File: src/rtl/uart_rx_pkg.sv
// Shared UART definitions: receiver FSM states, parity/line levels and the
// per-frame configuration snapshot taken while the receiver is idle.
package uart_rx_pkg;

  typedef enum logic [2:0] {
    ST_IDLE,
    ST_START,
    ST_DATA,
    ST_PARITY,
    ST_STOP
  } rx_state_e;

  localparam logic PAR_EVEN  = 1'b0;
  localparam logic PAR_ODD   = 1'b1;
  localparam logic LINE_IDLE = 1'b1;
  localparam logic START_BIT = 1'b0;
  localparam logic STOP_BIT  = 1'b1;

  localparam int PRESCALE_W = 6;

  typedef struct packed {
    logic [PRESCALE_W-1:0] prescale;
    logic                  par_en;
    logic                  par_typ;
  } rx_cfg_t;

  function automatic logic maj3(input logic [2:0] s);
    return (s[0] & s[1]) | (s[0] & s[2]) | (s[1] & s[2]);
  endfunction

endpackage

File: src/rtl/uart_rx_edge_bit_counter.sv
// Oversampling position within a frame: edge_cnt walks 0..prescale-1 per bit,
// bit_cnt advances on each wrap. Both clear whenever the counter is disabled.
module uart_rx_edge_bit_counter
  import uart_rx_pkg::*;
#(
  parameter int BIT_W = 4
) (
  input  logic                  CLK,
  input  logic                  RST,
  input  logic                  en,
  input  logic [PRESCALE_W-1:0] prescale,
  output logic [PRESCALE_W-1:0] edge_cnt,
  output logic [BIT_W-1:0]      bit_cnt,
  output logic                  wrap
);

  assign wrap = (edge_cnt == prescale - PRESCALE_W'(1));

  always_ff @(posedge CLK or negedge RST) begin
    if (!RST) begin
      edge_cnt <= '0;
      bit_cnt  <= '0;
    end else if (!en) begin
      edge_cnt <= '0;
      bit_cnt  <= '0;
    end else if (wrap) begin
      edge_cnt <= '0;
      bit_cnt  <= bit_cnt + 1'b1;
    end else begin
      edge_cnt <= edge_cnt + 1'b1;
    end
  end

endmodule

File: src/rtl/uart_rx.sv
// Oversampling UART receiver: 3-sample mid-bit majority vote, LSB-first
// shift-in, optional parity, and single-cycle valid/error pulses.
module uart_rx
  import uart_rx_pkg::*;
#(
  parameter int DATA_WIDTH = 8
) (
  input  logic                  CLK,
  input  logic                  RST,
  input  logic                  RX_IN,
  input  logic [PRESCALE_W-1:0] Prescale,
  input  logic                  PAR_EN,
  input  logic                  PAR_TYP,
  output logic [DATA_WIDTH-1:0] P_Data,
  output logic                  Data_Valid,
  output logic                  Par_Err,
  output logic                  Stop_Err
);

  localparam int BIT_W = $clog2(DATA_WIDTH + 3);

  rx_state_e             state;
  rx_cfg_t               cfg;
  logic [PRESCALE_W-1:0] edge_cnt;
  logic [BIT_W-1:0]      bit_cnt;
  logic                  wrap;
  logic [PRESCALE_W-1:0] half;
  logic [2:0]            smp;
  logic                  voted;
  logic                  at_vote;
  logic                  rx_prev;
  logic                  par_pend;
  logic                  par_exp;
  logic [DATA_WIDTH-1:0] shreg;

  uart_rx_edge_bit_counter #(.BIT_W(BIT_W)) u_cnt (
    .CLK      (CLK),
    .RST      (RST),
    .en       (state != ST_IDLE),
    .prescale (cfg.prescale),
    .edge_cnt (edge_cnt),
    .bit_cnt  (bit_cnt),
    .wrap     (wrap)
  );

  assign half    = {1'b0, cfg.prescale[PRESCALE_W-1:1]};
  assign voted   = maj3(smp);
  assign at_vote = (edge_cnt == half + PRESCALE_W'(2));
  assign par_exp = (^shreg) ^ (cfg.par_typ == PAR_ODD);

  // Three consecutive samples straddling the bit centre; the vote uses them
  // on the following edge.
  always_ff @(posedge CLK or negedge RST) begin
    if (!RST) begin
      smp <= '0;
    end else if (state != ST_IDLE) begin
      if (edge_cnt == half - PRESCALE_W'(1)) smp[0] <= RX_IN;
      if (edge_cnt == half)                  smp[1] <= RX_IN;
      if (edge_cnt == half + PRESCALE_W'(1)) smp[2] <= RX_IN;
    end
  end

  always_ff @(posedge CLK or negedge RST) begin
    if (!RST) begin
      state      <= ST_IDLE;
      cfg        <= '0;
      rx_prev    <= 1'b0;
      par_pend   <= 1'b0;
      shreg      <= '0;
      P_Data     <= '0;
      Data_Valid <= 1'b0;
      Par_Err    <= 1'b0;
      Stop_Err   <= 1'b0;
    end else begin
      rx_prev    <= RX_IN;
      Data_Valid <= 1'b0;
      Par_Err    <= 1'b0;
      Stop_Err   <= 1'b0;
      case (state)
        ST_IDLE: begin
          cfg      <= '{prescale: Prescale, par_en: PAR_EN, par_typ: PAR_TYP};
          par_pend <= 1'b0;
          // A start needs a genuine high-to-low edge, so a reset in the
          // middle of a low bit cannot launch a bogus frame.
          if (rx_prev == LINE_IDLE && RX_IN == START_BIT) state <= ST_START;
        end
        ST_START: begin
          if (at_vote && voted != START_BIT) state <= ST_IDLE;
          else if (wrap)                     state <= ST_DATA;
        end
        ST_DATA: begin
          if (at_vote) shreg <= {voted, shreg[DATA_WIDTH-1:1]};
          if (wrap && bit_cnt == BIT_W'(DATA_WIDTH))
            state <= cfg.par_en ? ST_PARITY : ST_STOP;
        end
        ST_PARITY: begin
          if (at_vote && voted != par_exp) par_pend <= 1'b1;
          if (wrap) state <= ST_STOP;
        end
        ST_STOP: begin
          // Resolve at mid-stop-bit so a back-to-back start edge is not missed.
          if (at_vote) begin
            Stop_Err <= (voted != STOP_BIT);
            Par_Err  <= par_pend;
            if (voted == STOP_BIT && !par_pend) begin
              P_Data     <= shreg;
              Data_Valid <= 1'b1;
            end
            state <= ST_IDLE;
          end
        end
        default: state <= ST_IDLE;
      endcase
    end
  end

endmodule

File: config.mk
export PLATFORM = ihp-sg13g2
export DESIGN_NAME = uart_rx
export DESIGN_NICKNAME = d
export VERILOG_FILES = /design/src/rtl/uart_rx_pkg.sv /design/src/rtl/uart_rx_edge_bit_counter.sv /design/src/rtl/uart_rx.sv
export SDC_FILE = /design/constraint.sdc
export NUM_CORES = 1
export LEC_CHECK = 0
export BUFFER_PORTS_ARGS = -buffer_cell sg13g2_buf_4
export CAP_MARGIN = 20
export CORE_UTILIZATION = 30
export CTS_CLUSTER_DIAMETER = 200
export DETAILED_ROUTE_END_ITERATION = 8
export GPL_ROUTABILITY_DRIVEN = 0
export PLACE_DENSITY_LB_ADDON = 0.2
export SETUP_SLACK_MARGIN = 0.4
export SYNTH_ARGS = -nofsm -noshare
export SYNTH_HDL_FRONTEND = slang
export SYNTH_SLANG_ARGS = --single-unit
File: constraint.sdc
create_clock -name CLK -period 1.5 [get_ports CLK]
set_input_delay 0.15 -clock CLK [delete_from_list [all_inputs] [get_ports CLK]]
set_output_delay 0.15 -clock CLK [all_outputs]
set_load 0.05 [all_outputs]
# == Word-level counts from Yosys, hierarchy flattened ==
# Index checks and enable logic that the tools add are counted.
# word_totals
out_inout_bits,11
ff_bits,45
in_bits,11
# classes
add_sub_neg,6
n_eq_ne,18
reduce_logical,17
bitwise_logic,8
n_mux,21
# ops
operator,count
6-bit equality test,4
3-bit two-way mux,7
3-bit one-hot mux with 5 select lines,1
6-bit two-way mux,2
"2-bit != test, second input constant",6
2-bit AND reduction,5
1-bit two-way mux,8
4-bit two-way mux,2
8-bit XOR reduction,1
"5-bit by 1-bit adder with 6-bit output, second input constant",1
"5-bit by 2-bit adder with 6-bit output, second input constant",1
"6-bit by 1-bit adder with 6-bit output, second input constant",1
"3-bit by 2-bit equality test with 1-bit output, second input constant",2
6-bit by 5-bit equality test with 1-bit output,1
"5-bit by 1-bit subtractor with 6-bit output, second input constant",1
"6-bit by 1-bit subtractor with 6-bit output, second input constant",1
1-bit logical AND,5
5-bit AND reduction,1
"4-bit by 1-bit adder with 4-bit output, second input constant",1
"4-bit equality test, second input constant",1
1-bit AND,3
"3-bit by 1-bit equality test with 1-bit output, second input constant",1
"3-bit equality test, second input constant",1
3-bit logical NOT,1
10 further kinds,12

# == Logic depth before layout (Yosys ltp) ==
# Gate-level depths: netlist (run 1).
# depth
depth_word,7
mapped_depth,8
depth_no_buf,6

# == Hierarchy ==
# From an unflattened synthesis (run 1), not the netlist that was laid out.
# hier_totals
hier_cells,260
hier_area_um2,4602.9
# by_module_without_submodules
mod,area_per_inst_um2,instances,cells_each,seq_area_each_um2
uart_rx,3483.5,1,192,1714.6
uart_rx_edge_bit_counter,1119.4,1,68,489.9

# == Worst setup path after synthesis (run 1) ==
# No wires, ideal clock.
# synth_timing
kind,register -> register
from,register u_cnt.edge_cnt[4]
to,register P_Data[0]
synth_period_minus_slack_ns,1.373
arrival_time_ns,1.252
stages_incl_launch_ff,9
required_time_ns,1.379
slack_ns,0.127
setup_ns,0.121
path_buffers,2
cell_sequence,dfrbpq_1 -> buf_8 -> xnor2_1 -> nand3_1 -> a22oi_1 -> nand4_1 -> or4_1 -> buf_4 -> mux2_1
# synth_via
elab_chain_len,2
# synth_lines
element,line_no,source
"start, declared",uart_rx_edge_bit_counter.sv:12,"output logic [PRESCALE_W-1:0] edge_cnt,"
"start signal, assigned",uart_rx_edge_bit_counter.sv:30,edge_cnt <= edge_cnt + 1'b1;
6-bit equality test,uart_rx.sv:48,assign at_vote = (edge_cnt == half + PRESCALE_W'(2));
3-bit AND reduction (no source line),--,
"end signal, assigned",uart_rx.sv:106,P_Data <= shreg;
"end, declared",uart_rx.sv:14,"output logic [DATA_WIDTH-1:0] P_Data,"
# No other way between the ends.
# A chain may end at the register's enable or synchronous reset.

# == Worst setup path after layout (run 1) ==
# layout_timing
from,register u_cnt.edge_cnt[4]
to,register smp[2]
# layout_via
elab_chain_len,2
# layout_lines
element,line_no,source
6-bit equality test,uart_rx.sv:59,if (edge_cnt == half + PRESCALE_W'(1)) smp[2] <= RX_IN;
2-bit AND reduction (no source line),--,
"end signal, assigned",uart_rx.sv:55,smp <= '0;
"end signal, assigned",uart_rx.sv:59,
"end, declared",uart_rx.sv:28,logic [2:0] smp;
# No other way between the ends.

==> flow_summary.ini, run 1 <==
[run_status]
outcome = complete, no violations

[placed_design]
pre_cts_ws_ns = 0.0674
hpwl_um = 5480
placed_area_mm2 = 0.00483
placed_cells_incl_taps = 286
port_buffers = 21

[hold_path]
hold_crit_endpoint = cfg[7]$_DFFE_PN0P_
hp-class = in2reg
timing.hold.worst.start = Prescale[5]
hold_depth = 3

[worst_setup_path]
worst_setup_path_end_kind = flip-flop
worst-path-max-fanout = 3
r2r-start = u_cnt.edge_cnt[4]$_DFF_PN0_
worstPathRequired_ns = 1.62
path_class = reg2reg
timing.reg2reg.setup_slack_ns = 0.11
critical_path_arrival_ns = 1.51
r2r-end = smp[2]$_DFFE_PN0P_
cp-start-kind = flip-flop
r2r_depth = 11

[clock_network]
tritoncts.num_buffers = 9
clk_path_buf_depth = 2
clock_sinks = 45
tritoncts_clock_tree = built
clock_tree.root_cell = buf_4
cts.reportedPaths.clkPinSlew_ns = 0.05
cts_max_level = 3
worstSkewPairLatency_ns = 0.23

[floorplan]
y_dimension_of_the_die_um = 157
io-pin-count = 22
die_area_mm2 = 0.0246
core-area_mm2 = 0.0142
fp-row-count = 31
start_util = 0.313
fp.dieW_um = 157
tap_cells = 0

[grt]
grt_antenna_before_repair = 0
grt_pass1_wl_um = 12300
grt_overflow_total = 0
via_count_of_the_first_global_routing_pass = 2012
grt_start_max_net_pins = 9
grtUsageTotal = 0.0441

[timing]
timing.slew.headroom = 0.910
fin_setup_tns_ns = 0
fin_hold_ws_ns = 0.0757
final.period_utilization = 0.926
final-hold-violation-count = 0
setup_skew_after_layout_ns = 0.00580
setup_violations_final = 0
fanout_violations = 0
rsz0062_at_grt = yes
worst_pin_slew_ns = 0.225
min_period_ns = 1.39
drv_slew = 0
fmaxAchievable_ghz = 0.720
fin_ws_ns = 0.111

[detailed_routing]
dr_total_vias = 1950
drtIter0Drc = 145
drc = 0
totalWireLength_um = 7570
routed_wire_length_per_instance_um = 23.1
drt_first_pass_iters = 4
avgViaCountPerCell = 5.96
ant_nets = 0

[flow_run]
drv_cap = 0

[pwr]
static-leakage-power_nw = 580
irDropWorstVdd_uv = 5590
powerDensity_mw_per_mm2 = 802
fin_total_pwr_mw = 4.27

[yosys]
netlist_instances = 249
dominantRegCellSynth = dfrbpq_1
synthesis.area_per_instance_um2 = 17.9
syn_area_mm2 = 0.00445
synth_fp_nets = 260
synth_seq_area_share = 0.495
yosys_register_bits = 45
synth.lib_cells_used.distinct = 30
yosys_warnings = 1

[layout]
finish.utilization = 0.374
antenna_cells_inserted = 0
synthToLayoutAreaGrowth_pct = 19.6
design_area_mm2 = 0.00533
final_layout_size_suffix_gt1_frac = 0.211
layout.cells.non_filler = 327
fin_nets = 333
[cells in the mapped netlist (5+ instances only)]
| cell | count | share of area |
|---|---|---|
| a21oi_1 | 8 | 0.016 |
| a22oi_1 | 8 | 0.019 |
| and2_1 | 7 | 0.014 |
| buf_1 | 5 | 0.0082 |
| dfrbpq_1 | 45 | 0.50 |
| inv_1 | 9 | 0.011 |
| mux2_1 | 24 | 0.098 |
| nand2_1 | 12 | 0.020 |
| nand2b_1 | 7 | 0.014 |
| nand3_1 | 10 | 0.020 |
| nor2_1 | 24 | 0.039 |
| nor2b_1 | 10 | 0.020 |
| nor3_1 | 8 | 0.016 |
| o21ai_1 | 15 | 0.031 |
| xnor2_1 | 21 | 0.068 |
[timing repair]
action / in CTS / in global routing
hold endpoints to repair: 0 / 1
pin swaps: 12 / 12
setup buffers: 17 / 7
hold buffers: 0 / 1
resized for setup: 27 / 7
setup endpoints to repair: 42 / 40
cloned: 0 / 0
[layout by cell type (no fill, tap or decap), types with 2 or more instances in the layout]
master    count
buf_1        39
dfrbpq_1     38
buf_4        33
mux2_1       24
xnor2_1      21
nor2_1       18
o21ai_1      15
buf_2        13
inv_1        12
nand2_1      11
nor2b_1      10
nand3_1      10
a22oi_1       8
and2_1        7
a21oi_1       7
nand2b_1      7
dfrbpq_2      7
nor2_2        6
nor3_1        5
xor2_1        4
nor3_2        3
and3_1        3
a21o_1        3
nand4_1       3
or2_1         3
nor4_2        2
and4_1        2
a221oi_1      2
nand3b_1      2
buf_8         2
[registers in the layout, summed over array words and instances, names as in the netlist, 3 cells and up]
register        flops
P_Data              8
cfg                 8
u_cnt.edge_cnt      6
state               3
smp                 3
shreg               8
u_cnt.bit_cnt       4
[power breakdown]
group,internal (mW),switching (mW)
Sequential,1.97,0.186
Clock,0.257,0.275
Combinational,0.781,0.807
Total,3.01,1.27
[logic make-up (layout without fill, tap and decap cells)]
logic type / Yosys count / count (layout) / share of synthesized area
buffers and inverters: 22 / 100 / 0.0477
XOR/XNOR: 25 / 25 / 0.0815
flip-flops: 45 / 45 / 0.495
multiplexers: 24 / 24 / 0.0978
AO/OA/AOI/OAI: 36 / 36 / 0.0814
AND/OR/NAND/NOR: 97 / 97 / 0.196
[worst max path at each step]
stage,from,endpoint,cells past startpoint
3_5_place_dp,cfg[6]$_DFFE_PN0P_,P_Data[4]$_DFFE_PN0P_,7
2_1_floorplan,u_cnt.edge_cnt[4]$_DFF_PN0_,P_Data[0]$_DFFE_PN0P_,8
6_report,u_cnt.edge_cnt[4]$_DFF_PN0_,smp[2]$_DFFE_PN0P_,11
3_3_place_gp,cfg[4]$_DFFE_PN0P_,u_cnt.edge_cnt[5]$_DFF_PN0_,8
4_1_cts,cfg[7]$_DFFE_PN0P_,P_Data[2]$_DFFE_PN0P_,7
5_1_grt,u_cnt.edge_cnt[4]$_DFF_PN0_,smp[2]$_DFFE_PN0P_,11
[critical path, cell delays in order, from the launching register on]
cell and delay [ns]:
dfrbpq_2 0.20, xnor2_1 0.14, nand3_1 0.13, buf_1 0.10, buf_2 0.07, buf_1 0.06
buf_1 0.06, buf_2 0.08, nor3_2 0.12, nand2_2 0.08, a21oi_2 0.08, mux2_1 0.16
[area by class of cell]
class / instances / area [um2]
fill: 916 / 8900
sequential: 45 / 2220
multi-input combinational: 182 / 2100
timing repair buffer: 75 / 784
clock buffer: 13 / 160
inverter: 9 / 49.0
clock inverter: 3 / 16.3
[per-layer routing]
layer	wire, um	global-route usage	share of wire
Metal2	3960	0.106	0.52
Metal4	135	0	0.018
Metal3	3470	0.0734	0.46
Metal5	0	0	0
Power figures use the tool's default switching activity.
==> run 2: changes to the inputs <==
--- a/config.mk
+++ b/config.mk
@@ -12,6 +12,7 @@
 export DETAILED_ROUTE_END_ITERATION = 8
 export GPL_ROUTABILITY_DRIVEN = 0
 export PLACE_DENSITY_LB_ADDON = 0.2
+export RECOVER_POWER = 50
 export SETUP_SLACK_MARGIN = 0.4
 export SYNTH_ARGS = -nofsm -noshare
 export SYNTH_HDL_FRONTEND = slang
==> run 2 against run 1 <==
  * Cell count unchanged
  * Clock power hardly changed
  * Count of clock-buffer cells in the layout stayed put
  * Flip-flop and latch count unchanged
  * Clock skew about the same
  * Highest routed layer unchanged
  * Core utilization down 0.33 points
  * Largest cell class unchanged
==> flow_summary.ini, run 2 (synthesis results as in run 1) <==
[clock_network]
clk_path_buf_depth = 2
tritoncts.num_buffers = 9
tritoncts_clock_tree = built
clock_sinks = 45
clock_tree.root_cell = buf_4
worstSkewPairLatency_ns = 0.23
cts.reportedPaths.clkPinSlew_ns = 0.05
cts_max_level = 3

[floorplan]
start_util = 0.313
fp.dieW_um = 157
fp-row-count = 31
tap_cells = 0
core-area_mm2 = 0.0142
die_area_mm2 = 0.0246
io-pin-count = 22
y_dimension_of_the_die_um = 157

[layout]
antenna_cells_inserted = 0
design_area_mm2 = 0.00528
commonest_cells_after_routing_fill_and_taps_aside = 47 x buf_1, 38 x dfrbpq_1, 27 x buf_4
mostFrequentLayoutCell = buf_1
fin_nets = 333
synthToLayoutAreaGrowth_pct = 18.6
largestRegisters = P_Data x8, cfg x8, shreg x8
layout.cells.non_filler = 327
final_layout_size_suffix_gt1_frac = 0.187

[grt]
grtUsageTotal = 0.0441
grt_start_max_net_pins = 9
grt_pass1_wl_um = 12300
grt_antenna_before_repair = 0
grt_overflow_total = 0
via_count_of_the_first_global_routing_pass = 2012

[worst_setup_path]
critical_path_arrival_ns = 1.50
path_class = reg2reg
worst_setup_path_end_kind = flip-flop
cp-start-kind = flip-flop
worstPathRequired_ns = 1.62
worst-path-max-fanout = 3

[placed_design]
port_buffers = 21
hpwl_um = 5480
placed_area_mm2 = 0.00483
placed_cells_incl_taps = 286
pre_cts_ws_ns = 0.0674

[timing]
setup_violations_final = 0
fin_setup_tns_ns = 0
fin_ws_ns = 0.115
final-hold-violation-count = 0
min_period_ns = 1.38
final.period_utilization = 0.923
timing.slew.headroom = 0.907
fmaxAchievable_ghz = 0.722
fanout_violations = 0
worst_pin_slew_ns = 0.234
setup_skew_after_layout_ns = 0.00581
rsz0062_at_grt = yes
drv_slew = 0

[detailed_routing]
ant_nets = 0
drtIter0Drc = 117
drt_first_pass_iters = 4
routed_wire_length_per_instance_um = 23.1
avgViaCountPerCell = 5.92
drc = 0
dr_total_vias = 1937
totalWireLength_um = 7570

[run_status]
outcome = complete, no violations

[pwr]
static-leakage-power_nw = 580
powerDensity_mw_per_mm2 = 809
irDropWorstVdd_uv = 5670

[hold_path]
hp-class = in2reg

[flow_run]
drv_cap = 0
-- run 2: cell type report --
class                   count  area [um2]
clock buffers              13         160
clock inverters             3        16.3
fillers                   923        8950
flip-flops and latches     45        2220
repair buffers             75         737
inverters                   9        49.0
multi-input cells         182        2100
-- run 2: routing by layer --
| metal | global-route usage | vias to the layer above | wire [um] |
|---|---|---|---|
| Metal1 | - | 1045 | - |
| Metal5 | 0 | - | 0 |
| Metal4 | 0 | 0 | 77 |
| Metal3 | 0.0734 | 25 | 3460 |
| Metal2 | 0.106 | 867 | 4030 |
-- run 2: what timing repair did --
action                                  CTS  global route
setup buffers                            17             7
endpoints found under the setup margin   42            40
hold buffers                              0             1
gates resized for setup                  27             7
endpoints found under the hold margin     0             1
pin swaps                                12            12
-- run 2: path summary, 6_finish.rpt --
| check | startpoint | end | slack, ns | cells past startpoint |
|---|---|---|---|---|
| setup / recovery | u_cnt.edge_cnt[4]$_DFF_PN0_ | smp[2]$_DFFE_PN0P_ | 0.12 | 11 |
| hold / removal | Prescale[5] | cfg[7]$_DFFE_PN0P_ | 0.08 | 3 |
| setup reg to reg | u_cnt.edge_cnt[4]$_DFF_PN0_ | smp[2]$_DFFE_PN0P_ | 0.12 | 11 |
| hold reg to reg | P_Data[2]$_DFFE_PN0P_ | P_Data[2]$_DFFE_PN0P_ | 0.32 | 1 |
| max in group asynchronous | RST | P_Data[2]$_DFFE_PN0P_ | 0.71 | 3 |
| min in group asynchronous | RST | u_cnt.edge_cnt[4]$_DFF_PN0_ | 0.28 | 1 |
-- run 2: critical path, stage by stage, from the launching register on --
cell and delay (ns):
dfrbpq_2 0.20, xnor2_1 0.14, nand3_1 0.12, buf_1 0.10, buf_2 0.08, buf_1 0.06
buf_1 0.06, buf_2 0.08, nor3_2 0.12, nand2_2 0.08, a21oi_2 0.08, mux2_1 0.16
-- run 2: where the power goes --
| group | switching (mW) | internal [mW] | total (mW) |
|---|---|---|---|
| Clock | 0.274 | 0.257 | 0.531 |
| Combinational | 0.807 | 0.778 | 1.59 |
| Sequential | 0.186 | 1.97 | 2.15 |
| Total | 1.27 | 3.00 | 4.27 |
-- run 2: through the flow --
step           power [mW]  hold slack, ns  utilization
3_5_place_dp         3.46           0.262        0.340
6_report             4.27          0.0763        0.371
5_1_grt              4.55          0.0549        0.371
4_1_cts              4.20          0.0114        0.368
3_3_place_gp         3.47           0.262        0.340
2_1_floorplan        3.19           0.182            -
==> run 3: changes to the inputs <==
--- a/config.mk
+++ b/config.mk
@@ -7,10 +7,12 @@
 export LEC_CHECK = 0
 export BUFFER_PORTS_ARGS = -buffer_cell sg13g2_buf_4
 export CAP_MARGIN = 20
+export CORE_MARGIN = 24
 export CORE_UTILIZATION = 30
 export CTS_CLUSTER_DIAMETER = 200
 export DETAILED_ROUTE_END_ITERATION = 8
 export GPL_ROUTABILITY_DRIVEN = 0
+export MAX_ROUTING_LAYER = Metal4
 export PLACE_DENSITY_LB_ADDON = 0.2
 export RECOVER_POWER = 50
 export SETUP_SLACK_MARGIN = 0.4
==> run 3 against run 2 <==
  * Register-to-register slack about the same
  * First-iteration DRC count increased by 0.85%
  * Critical endpoint is now P_Data[6]$_DFFE_PN0P_
  * Sequential share of layout area decreased by 0.86 points
  * Wire length is 7.0% higher
  * Cell count up 2.4%
  * Total power increased by 3.6%
  * Via count grew 2.3%
  * Core utilization grew 0.84 points
  * Global-route usage grew 1.0 points
  * Clock skew is 0.0013 ns lower
  * Cell area grew 2.3%
==> flow_summary.ini, run 3 (synthesis results as in run 1) <==
[grt]
grt_start_max_net_pins = 9
via_count_of_the_first_global_routing_pass = 2067
grt_pass1_wl_um = 12800
grt_overflow_total = 0
grt_antenna_before_repair = 0
grtUsageTotal = 0.0544

[worst_setup_path]
r2r_depth = 8
worstPathRequired_ns = 1.62
critical_path_arrival_ns = 1.51
worst_setup_path_end_kind = flip-flop
path_class = reg2reg
timing.reg2reg.setup_slack_ns = 0.10
r2r-end = P_Data[6]$_DFFE_PN0P_
r2r-start = cfg[4]$_DFFE_PN0P_
cp-start-kind = flip-flop
worst-path-max-fanout = 4

[layout]
commonest_cells_after_routing_fill_and_taps_aside = 52 x buf_1, 36 x dfrbpq_1, 25 x buf_4
synthToLayoutAreaGrowth_pct = 21.3
mostFrequentLayoutCell = buf_1
fin_nets = 341
largestRegisters = P_Data x8, cfg x8, shreg x8
final_layout_size_suffix_gt1_frac = 0.212
antenna_cells_inserted = 0

[placed_design]
port_buffers = 21
pre_cts_ws_ns = 0.0455
hpwl_um = 5740

[floorplan]
fp-row-count = 31
fp.dieW_um = 170
die_area_mm2 = 0.0288
y_dimension_of_the_die_um = 170
io-pin-count = 22
tap_cells = 0
core-area_mm2 = 0.0142
start_util = 0.313

[hold_path]
timing.hold.worst.start = Prescale[5]
hold_crit_endpoint = cfg[7]$_DFFE_PN0P_
hold_depth = 3
hp-class = in2reg

[timing]
fmaxAchievable_ghz = 0.715
fin_setup_tns_ns = 0
final-hold-violation-count = 0
rsz0062_at_grt = yes
drv_slew = 0
fin_ws_ns = 0.102
worst_pin_slew_ns = 0.241
fanout_violations = 0
setup_violations_final = 0
final.period_utilization = 0.932
setup_skew_after_layout_ns = 0.00449
min_period_ns = 1.40
timing.slew.headroom = 0.904

[detailed_routing]
totalWireLength_um = 8100
detail_route.wirelength.metal2_um = 4330
drtIter0Drc = 118
drt_first_pass_iters = 4
dr_wl_metal3_um = 3490
ant_nets = 0
detailroute.wirelength.metal4_um = 281
dr_total_vias = 1982
drc = 0
avgViaCountPerCell = 5.92
routed_wire_length_per_instance_um = 24.2

[clock_network]
tritoncts.num_buffers = 9
tritoncts_clock_tree = built
clock_sinks = 45
cts_max_level = 3
cts.reportedPaths.clkPinSlew_ns = 0.05
worstSkewPairLatency_ns = 0.23
clk_path_buf_depth = 2
clock_tree.root_cell = buf_4

[pwr]
static-leakage-power_nw = 577
powerDensity_mw_per_mm2 = 819
irDropWorstVdd_uv = 9230

[flow_run]
drv_cap = 0

[run_status]
outcome = complete, no violations
run 3: changes by cell type in the layout (fill, tap and decap cells not counted), sizes merged:
cell,before,now
buf,87,95
run 3: worst max path at each step:
| stage | start | endpoint | slack, ns | cells after the start |
|---|---|---|---|---|
| finish | cfg[4]$_DFFE_PN0P_ | P_Data[6]$_DFFE_PN0P_ | 0.10 | 8 |
| floorplan | u_cnt.edge_cnt[4]$_DFF_PN0_ | P_Data[0]$_DFFE_PN0P_ | 0.20 | 8 |
| CTS | cfg[7]$_DFFE_PN0P_ | P_Data[2]$_DFFE_PN0P_ | 0.12 | 7 |
| global route | cfg[4]$_DFFE_PN0P_ | shreg[0]$_DFFE_PN0P_ | 0.02 | 9 |
| global placement | cfg[6]$_DFFE_PN0P_ | P_Data[0]$_DFFE_PN0P_ | 0.05 | 7 |
| detailed placement | cfg[6]$_DFFE_PN0P_ | P_Data[2]$_DFFE_PN0P_ | 0.05 | 7 |
run 3: worst max-delay path, cell delays in order, from the launching register on:
cell and delay [ns]:
dfrbpq_2 0.22, buf_1 0.08, and3_1 0.14, a21oi_1 0.05, a22oi_1 0.14, nand4_1 0.16
or4_1 0.24, buf_2 0.11, mux2_1 0.13
run 3: power breakdown:
part           switching, mW  internal (mW)  total [mW]
Clock                  0.286          0.257       0.543
Sequential             0.200           1.97        2.17
Combinational          0.849          0.861        1.71
Total                   1.33           3.09        4.42
run 3: area by class of cell:
type	count	area, um2
fillers	917	8830
inverters	9	50.8
repair buffers	83	833
clock inverters	3	16.3
flip-flops and latches	45	2220
multi-input cells	182	2120
clock buffers	13	160
run 3: stage by stage:
step                utilization  hold slack (ns)  cell area (um2)  instances  power, mW
global placement          0.340            0.261             4840        284       3.48
global route              0.379           0.0442             5400        335       4.72
finish                    0.379           0.0712             5400        335       4.42
floorplan                     -            0.182             4510        249       3.19
detailed placement        0.340            0.263             4840        284       3.49
CTS                       0.371          0.00836             5280        324       4.26
run 3: layer usage:
layer   share of wire  vias to the layer above  global-route usage
Metal4          0.035                        0            0.000626
Metal2           0.53                      876              0.0970
Metal3           0.43                       43              0.0630
Metal1              -                     1063                   -
Metal5              0                        -                   -
run 3: what timing repair did:
action,4_1_cts,5_1_grt
hold buffers,0,1
gates cloned,0,0
setup buffers,24,10
resized for setup,24,20
endpoints found under the setup margin,43,36
pin swaps,18,16
endpoints found under the hold margin,0,1
